## src/rtl/bus_trace_buffer_if.sv

```systemverilog
// bus_trace_buffer_if: CPU bus strobes/address/data plus the FIFO drain handshake.
// Ports (signals): iAddr, iDataR, iDataW, iMemW, iMemR, iIOW, iIOR (bus side, into the tracer);
// iPop (drain request, into the tracer); oValid, oEntry (head entry, out of the tracer).
// Modports: master = bus/drain driver, slave = the trace buffer.
// ENTRY_W widens by a 16-bit timestamp when TRACE_TIMESTAMP_EN is defined.
interface bus_trace_buffer_if #(
  parameter int ADDR_W = 20,
  parameter int DATA_W = 8
);
`ifdef TRACE_TIMESTAMP_EN
  localparam int ENTRY_W = 16 + 2 + ADDR_W + DATA_W;
`else
  localparam int ENTRY_W = 2 + ADDR_W + DATA_W;
`endif
  logic [ADDR_W-1:0] iAddr;
  logic [DATA_W-1:0] iDataR;
  logic [DATA_W-1:0] iDataW;
  logic iMemW, iMemR, iIOW, iIOR;
  logic iPop;
  logic oValid;
  logic [ENTRY_W-1:0] oEntry;
  modport master (output iAddr, iDataR, iDataW, iMemW, iMemR, iIOW, iIOR, iPop, input oValid, oEntry);
  modport slave (input iAddr, iDataR, iDataW, iMemW, iMemR, iIOW, iIOR, iPop, output oValid, oEntry);
endinterface

```

## src/rtl/bus_trace_buffer.sv

```systemverilog
// bus_trace_buffer: captures one {type, addr, data} entry per completed 8088 bus cycle into a show-ahead FIFO.
// Ports: iClk, iRst (sync, active-high); bus (bus_trace_buffer_if.slave: strobes, addr, data, iPop, oValid, oEntry);
// iMask {MemW,MemR,IOW,IOR} capture enables; iFreeze; iClear; oLevel entry count; oDropCnt lost events.
// Macro TRACE_TIMESTAMP_EN prefixes each entry with a free-running 16-bit cycle counter.
module bus_trace_buffer #(
  parameter int ADDR_W = 20,
  parameter int DATA_W = 8,
  parameter int DEPTH_LOG2 = 6,
  parameter int DROP_W = 16
) (
  input  logic iClk,
  input  logic iRst,
  bus_trace_buffer_if.slave bus,
  input  logic [3:0] iMask,
  input  logic iFreeze,
  input  logic iClear,
  output logic [DEPTH_LOG2:0] oLevel,
  output logic [DROP_W-1:0] oDropCnt
);
  localparam int PAY_W = 2 + ADDR_W + DATA_W;
`ifdef TRACE_TIMESTAMP_EN
  localparam int ENTRY_W = 16 + PAY_W;
`else
  localparam int ENTRY_W = PAY_W;
`endif
  logic [3:0] strb, prev, arm, ev;
  logic [ADDR_W-1:0] pAddr;
  logic [DATA_W-1:0] pDataR, pDataW;
  logic [DEPTH_LOG2:0] wp, rp;
  logic [ENTRY_W-1:0] mem [2**DEPTH_LOG2];
  logic [ENTRY_W-1:0] entry;
  logic [PAY_W-1:0] payload;
  logic [1:0] typ;
  logic [2:0] nEv, inc;
  logic [DROP_W:0] sum;
  logic full, empty, push, doPush, doPop;
  assign strb = {bus.iMemW, bus.iMemR, bus.iIOW, bus.iIOR};
  // arm only sets once a strobe has been seen low, so a strobe held high through reset needs a fresh rise
  always_ff @(posedge iClk) begin
    if (iRst) begin
      prev <= '0;
      arm <= '0;
      pAddr <= '0;
      pDataR <= '0;
      pDataW <= '0;
    end else begin
      prev <= strb;
      arm <= arm | ~strb;
      pAddr <= bus.iAddr;
      pDataR <= bus.iDataR;
      pDataW <= bus.iDataW;
    end
  end
  assign ev = prev & ~strb & arm & iMask & {4{~iFreeze}};
  assign typ = ev[0] ? 2'd3 : ev[1] ? 2'd2 : ev[2] ? 2'd1 : 2'd0;
  assign nEv = 3'(ev[0]) + 3'(ev[1]) + 3'(ev[2]) + 3'(ev[3]);
  assign payload = {typ, pAddr, typ[0] ? pDataR : pDataW};
`ifdef TRACE_TIMESTAMP_EN
  logic [15:0] ts;
  always_ff @(posedge iClk) ts <= iRst ? 16'd0 : ts + 16'd1;
  assign entry = {ts, payload};
`else
  assign entry = payload;
`endif
  assign empty = wp == rp;
  assign full = (wp[DEPTH_LOG2] != rp[DEPTH_LOG2]) && (wp[DEPTH_LOG2-1:0] == rp[DEPTH_LOG2-1:0]);
  assign push = |ev;
  assign doPop = bus.iPop & ~empty;
  // a full FIFO still accepts the push when the head is popped on the same edge
  assign doPush = push & (~full | doPop);
  // losers of the priority pick plus a rejected winner: nEv-1 + !doPush
  assign inc = push ? nEv - 3'(doPush) : 3'd0;
  assign sum = {1'b0, oDropCnt} + (DROP_W+1)'(inc);
  always_ff @(posedge iClk) begin
    if (iRst || iClear) begin
      wp <= '0;
      rp <= '0;
      oDropCnt <= '0;
    end else begin
      if (doPush) wp <= wp + 1'b1;
      if (doPop) rp <= rp + 1'b1;
      oDropCnt <= sum[DROP_W] ? '1 : sum[DROP_W-1:0];
    end
  end
  always_ff @(posedge iClk) if (!iRst && !iClear && doPush) mem[wp[DEPTH_LOG2-1:0]] <= entry;
  assign oLevel = wp - rp;
  assign bus.oValid = ~empty;
  assign bus.oEntry = empty ? '0 : mem[rp[DEPTH_LOG2-1:0]];
endmodule

```

## src/flat_wrapper.sv

```systemverilog
// flat-port wrapper written by rule: the top's interface ports become plain ports
module bus_trace_buffer_flat 
#(
  parameter int ADDR_W = 20,
  parameter int DATA_W = 8,
  parameter int DEPTH_LOG2 = 6,
  parameter int DROP_W = 16
)
  (iClk, iRst, iMask, iFreeze, iClear, oLevel, oDropCnt, bus_iAddr, bus_iDataR, bus_iDataW, bus_iMemW, bus_iMemR, bus_iIOW, bus_iIOR, bus_iPop, bus_oValid, bus_oEntry);
  bus_trace_buffer_if #(.ADDR_W(ADDR_W), .DATA_W(DATA_W)) bus_i ();
  input  logic iClk;
  input  logic iRst;
  input  logic [3:0] iMask;
  input  logic iFreeze;
  input  logic iClear;
  output logic [DEPTH_LOG2:0] oLevel;
  output logic [DROP_W-1:0] oDropCnt;
  input wire logic [$bits(bus_i.iAddr)-1:0] bus_iAddr;
  input wire logic [$bits(bus_i.iDataR)-1:0] bus_iDataR;
  input wire logic [$bits(bus_i.iDataW)-1:0] bus_iDataW;
  input wire logic [$bits(bus_i.iMemW)-1:0] bus_iMemW;
  input wire logic [$bits(bus_i.iMemR)-1:0] bus_iMemR;
  input wire logic [$bits(bus_i.iIOW)-1:0] bus_iIOW;
  input wire logic [$bits(bus_i.iIOR)-1:0] bus_iIOR;
  input wire logic [$bits(bus_i.iPop)-1:0] bus_iPop;
  output wire logic [$bits(bus_i.oValid)-1:0] bus_oValid;
  output wire logic [$bits(bus_i.oEntry)-1:0] bus_oEntry;
  assign bus_i.iAddr = bus_iAddr;
  assign bus_i.iDataR = bus_iDataR;
  assign bus_i.iDataW = bus_iDataW;
  assign bus_i.iMemW = bus_iMemW;
  assign bus_i.iMemR = bus_iMemR;
  assign bus_i.iIOW = bus_iIOW;
  assign bus_i.iIOR = bus_iIOR;
  assign bus_i.iPop = bus_iPop;
  assign bus_oValid = bus_i.oValid;
  assign bus_oEntry = bus_i.oEntry;
  bus_trace_buffer #(.ADDR_W(ADDR_W), .DATA_W(DATA_W), .DEPTH_LOG2(DEPTH_LOG2), .DROP_W(DROP_W)) u_core (.iClk(iClk), .iRst(iRst), .bus(bus_i), .iMask(iMask), .iFreeze(iFreeze), .iClear(iClear), .oLevel(oLevel), .oDropCnt(oDropCnt));
endmodule
```

## config.mk

```make
export PLATFORM = ihp-sg13g2
export DESIGN_NAME = bus_trace_buffer_flat
export DESIGN_NICKNAME = d
export VERILOG_FILES = /design/src/rtl/bus_trace_buffer_if.sv /design/src/rtl/bus_trace_buffer.sv /design/src/flat_wrapper.sv
export SDC_FILE = /design/constraint.sdc
export NUM_CORES = 2
export LEC_CHECK = 0
export BUFFER_PORTS_ARGS = -buffer_cell sg13g2_buf_2
export CORE_ASPECT_RATIO = 0.5
export CORE_MARGIN = 25
export CORE_UTILIZATION = 25
export DETAILED_ROUTE_END_ITERATION = 10
export HOLD_SLACK_MARGIN = 0.12
export PLACE_DENSITY_LB_ADDON = 0.2
export SLEW_MARGIN = 20
export SYNTH_ARGS = -nofsm -noshare
export SYNTH_HDL_FRONTEND = slang
export SYNTH_SLANG_ARGS = --single-unit
```

## constraint.sdc

```tcl
create_clock -name iClk -period 2.8 [get_ports iClk]
set_input_delay 0.28 -clock iClk [delete_from_list [all_inputs] [get_ports iClk]]
set_output_delay 0.28 -clock iClk [all_outputs]
set_load 0.03 [all_outputs]
```

---- Yosys cells after proc, flatten, opt, wreduce, memory -nomap -nowiden ----
Memories as Yosys holds them, arrays and structs flattened. A register that Yosys moved wholly into a read port is not among the register bits.
Cells that the tools add are included.
word-level totals
  register bits ........................... 74
  latch bits .............................. 0
  bits in writable memories ............... 1920
  ROM bits ................................ 0
  bits of input ports ..................... 49
  output and inout bits ................... 54
  logic and storage cells ................. 50
  memories kept ........................... 1
memories
  name        depth  width  read ports  clocked after Yosys merged registers in  write ports  RTL line                text
  u_core.mem  64     30     1           1                                        1            bus_trace_buffer.sv:30  logic [ENTRY_W-1:0] mem [2**DEPTH_LOG2];
operators by class
  add/subtract/negate cells ............... 8
  multipliers ............................. 0
  divide/modulo/power cells ............... 0
  $lt $le $gt $ge ......................... 0
  equal/unequal tests ..................... 3
  shifts and indexed selects .............. 0
  mux-type cells .......................... 11
  bitwise operators ....................... 12
  reductions and logical operators ........ 7
operators with widths
  operator                                                       number
  30-bit 2-to-1 mux                                              1
  16-bit by 3-bit adder with 17-bit output                       1
  4-bit AND                                                      4
  16-bit 2-to-1 mux                                              1
  7-bit by 1-bit adder with 7-bit output, second input constant  2
  6-bit 2-to-1 mux                                               2
  8-bit 2-to-1 mux                                               1
  7-bit equality test                                            1
  7-bit subtractor                                               1
  3-bit by 1-bit adder with 3-bit output                         2
  6-bit equality test                                            1
  2-bit 2-to-1 mux                                               2
  4-bit inverter                                                 1
  4-bit OR                                                       1
  4-bit OR reduction                                             1
  1-bit logical AND                                              3
  1-bit 2-to-1 mux                                               3
  3-bit 2-to-1 mux                                               1
  1-bit inverter                                                 3
  3-bit by 1-bit subtractor with 3-bit output                    1
  1-bit by 1-bit adder with 2-bit output                         1
  1-bit AND                                                      2
  1-bit zero test                                                2
  1-bit logical OR                                               1
  2 further kinds                                                2

---- Depth between registers and ports, before layout ----
  word-level depth ........................ 12
  depth in mapped cells ................... 14
  gate-level depth less buffers ........... 9

---- Worst setup path before layout ----
No wires, ideal clock.
  kind .................................... register to output
  start point ............................. register with a tool-made name
  end point ............................... output bus_oEntry[28]
  arrival time ............................ 1.615 ns
  data required time ...................... 2.520 ns
  setup slack ............................. 0.905 ns
  stages on the path, launching flop included .. 8
  path buffers ............................ 3
  cell sequence ........................... dfrbpq_1 -> buf_1 -> buf_2 -> buf_1 -> mux4_1 -> mux4_1 -> mux4_1 -> and2_1
RTL lines
  item              RTL line            text
  end: declaration  flat_wrapper.sv:27  output wire logic [$bits(bus_i.oEntry)-1:0] bus_oEntry;

==> results.sh <==
export IMPL_finalWorstSetupSlack_ps=215.3
export IMPL_mostFrequentLayoutCell="tiehi"
export IMPL_ys_top_cells_by_area="dfrbpq_1, mux2_1, mux4_1, a21oi_1, buf_8"
export IMPL_syn_to_final_growth_pct=23.91
export IMPL_intPower_mw=56.35
export IMPL_dp_slack_ps=104.0
export IMPL_swShare=0.1521
export IMPL_cts_made_buffers=323
export IMPL_avgSynthCellArea_um2=26.38
export IMPL_maxCapViolCount=0
export IMPL_routabilityCongestion=0.4513
export IMPL_yosys_area_share_simple=0.04596
export IMPL_initial_core_util=0.2517
export IMPL_hold_violations=0
export IMPL_pwr_share_seq=0.586
export IMPL_cts_tree="done"
export IMPL_yosys_warnings=1
export IMPL_synth_distinct_cells=37
export IMPL_vias_per_cell=5.928
export IMPL_place_hpwl_um=311100
export IMPL_synth_cell_area_um2=169300
export IMPL_layout_common_cells="tiehi, dfrbpq_1, mux2_1"
export IMPL_holdWs_ps=280.8
export IMPL_first_global_vias=61530
export IMPL_start_kind="flip-flop"
export IMPL_nets=9468
export IMPL_grt_antenna_before_repair=14
export IMPL_finalPower_mw=66.49
export IMPL_slew_headroom=0.7957
export IMPL_critical_path_top_delay_family="multiplexers"
export IMPL_htree_levels=6
export IMPL_dieArea_um2=766900
export IMPL_num_io_pins=103
export IMPL_fin_crit_sh=0.9231
export IMPL_critPathCaptureType="output pin"
export IMPL_hold_path_class="reg2reg"
export IMPL_insertion_delay_ps=440
export IMPL_synth_seq_cells=2000
export IMPL_via_count=55870
export IMPL_synthDominantCellAreaShare=0.5788
export IMPL_grt_overflow=0
export IMPL_fp_row_count=153
export IMPL_leakagePower_nw=30430
export IMPL_worstSetupPathType="reg2out"
export IMPL_synth_comb_area_leader="multiplexers"
export IMPL_critPathMaxFanout=7
export IMPL_cp_required_ps=2520
export IMPL_tightest_slew_ps=512.3
export IMPL_power_switching_mw=10.11
export IMPL_max_freq_mhz=386.9
export IMPL_synth_xor_area_frac=0.002658
export IMPL_synth_cells=6418
export IMPL_drt_iter0_drc=1979
export IMPL_p_clk_frac=0.396
export IMPL_grt_pass1_wl_um=563300
export IMPL_wirelength_um=405800
export IMPL_core_area_um2=672600
export IMPL_path_clk_slew_ps=20
export IMPL_drc_errors=0
export IMPL_wire_per_inst_um=43.06
export IMPL_synthMuxAreaShare=0.2771
export IMPL_skew_ps=19.06
export IMPL_synth_compound_area_frac=0.03907
export IMPL_crit_chain="buf_2 > buf_8 > buf_8 > buf_4 > buf_8 > mux4_1 > mux4_1 > mux4_1 > and2_2 > buf_4"
export IMPL_outcome="finished clean"
export IMPL_critPathArrivalTime_ps=2300
export IMPL_die_y_um=631.9
export IMPL_grt_max_degree=9
export IMPL_cts_root_buf="buf_16"
export IMPL_dieWidth_um=1214
export IMPL_critPathSlowestCell="mux4_1"
export IMPL_ir_drop_mv=10.69
export IMPL_slowest_delay_ps=360
export IMPL_grt_usage=0.06635
export IMPL_final_antenna_net_count=0
export IMPL_drv_slew=0
export IMPL_taps=0
export IMPL_rsz0062_at_grt="true"
export IMPL_io_buffer_count=102
export IMPL_dr_pass1_iters=6
export IMPL_synth_top_area_cell="dfrbpq_1"
export IMPL_worst_path_buf_inv=6
export IMPL_seq_area_frac_synth=0.5788
export IMPL_cts_sinks=2000
export IMPL_setup_viol=0
export IMPL_cts_buffer_depth=4
export IMPL_p_comb_frac=0.018
export IMPL_powerDensity_nw_per_um2=317.0
export IMPL_drv_fanout=0
export IMPL_period_minus_slack_ps=2585
export IMPL_drive_gt1_frac=0.1328
## layout make-up
type                            instances  area, µm²
Antenna cell                            1      5.443
Multi-Input combinational cell       3643      61820
Sequential cell                      2000      97980
Clock buffer                          329      14920
Timing Repair Buffer                 1433      20410
Fill cell                           42210     462900
Inverter                               18      103.4
Tie cell                             2000      14520
## repair_timing
action,CTS,global route
hold buffers,44,0
endpoints found under the setup margin,31,30
setup buffers,13,14
pin swaps,8,9
resized for setup,128,102
endpoints found under the hold margin,47,0
## state kept, by name, indices dropped and copies added, names as in the netlist, named ones only
| register | cells |
|---|---|
| u_core.arm | 4 |
| u_core.mem | 1920 |
| u_core.oDropCnt | 16 |
| u_core.pAddr | 20 |
| u_core.pDataR | 8 |
| u_core.pDataW | 8 |
| u_core.prev | 4 |
| u_core.rp | 7 |
| u_core.wp | 7 |
## stage by stage
stage / cell area (µm²) / util / TNS [ps] / std cells
final: 209800 / 0.3119 / 0 / 9424
after global routing: 209800 / 0.3118 / -456.9 / 9423
after detailed placement: 192500 / 0.2861 / 0 / 9025
after floorplan: 183800 / - / 0 / 8417
after CTS: 209000 / 0.3108 / -33.46 / 9411
after global placement: 192500 / 0.2861 / 0 / 9025
## routing by layer
layer / track usage / share of wire / vias up / routed length [µm]
Metal5: 0 / 0.00018 / - / 72
Metal4: 0.00007386 / 0.0043 / 10 / 1742
Metal3: 0.1217 / 0.50 / 261 / 201900
Metal2: 0.1452 / 0.50 / 26140 / 202000
Metal1: - / - / 29460 / -
## kinds of logic after synthesis
| group | after synthesis |
|---|---|
| mux | 1910 |
| other cells | 1 |
| flops | 2000 |
| xor+xnor | 31 |
| buf+inv | 774 |
| simple gates | 978 |
| compound gates | 724 |
## tightest hold or removal path: stages, from the launching register on
cell      delay, ps
dfrbpq_1        170
nand2_1          40
o21ai_1          40
## power by group through the flow
stage,Clock [mW],Combinational [mW],Sequential (mW)
final,26.3,1.20,38.9
after global routing,27.7,1.37,38.9
after global placement,0,1.15,39.3
after detailed placement,0,1.14,39.3
after floorplan,0,0.719,39.2
after CTS,26.6,1.19,38.9
## synthesized netlist by cell type, drive strengths merged
master  number
a21o         1
a21oi      512
a221oi       6
a22oi        2
and2        31
and3        14
and4         7
buf        756
dfrbpq    2000
inv         18
mux2      1296
mux4       614
nand2      229
nand2b      22
nand3       19
nand3b       1
nand4        6
nor2       550
nor2b       58
nor3        22
nor4        10
o21ai      203
or2          8
or3          1
tiehi        1
xnor2       17
xor2        14
## path summary, 6_finish.rpt
path,start,cells after the start,end,slack (ps)
setup / recovery,flip-flop,10,bus_oEntry[24],220
hold / removal,u_core.mem[8][28]$_DFFE_PP_,2,u_core.mem[8][28]$_DFFE_PP_,280
setup reg to reg,u_core.wp[0]$_SDFFE_PP0P_,12,u_core.mem[23][11]$_DFFE_PP_,490
hold reg to reg,u_core.mem[8][28]$_DFFE_PP_,2,u_core.mem[8][28]$_DFFE_PP_,280
Power figures use the tool's default switching activity.
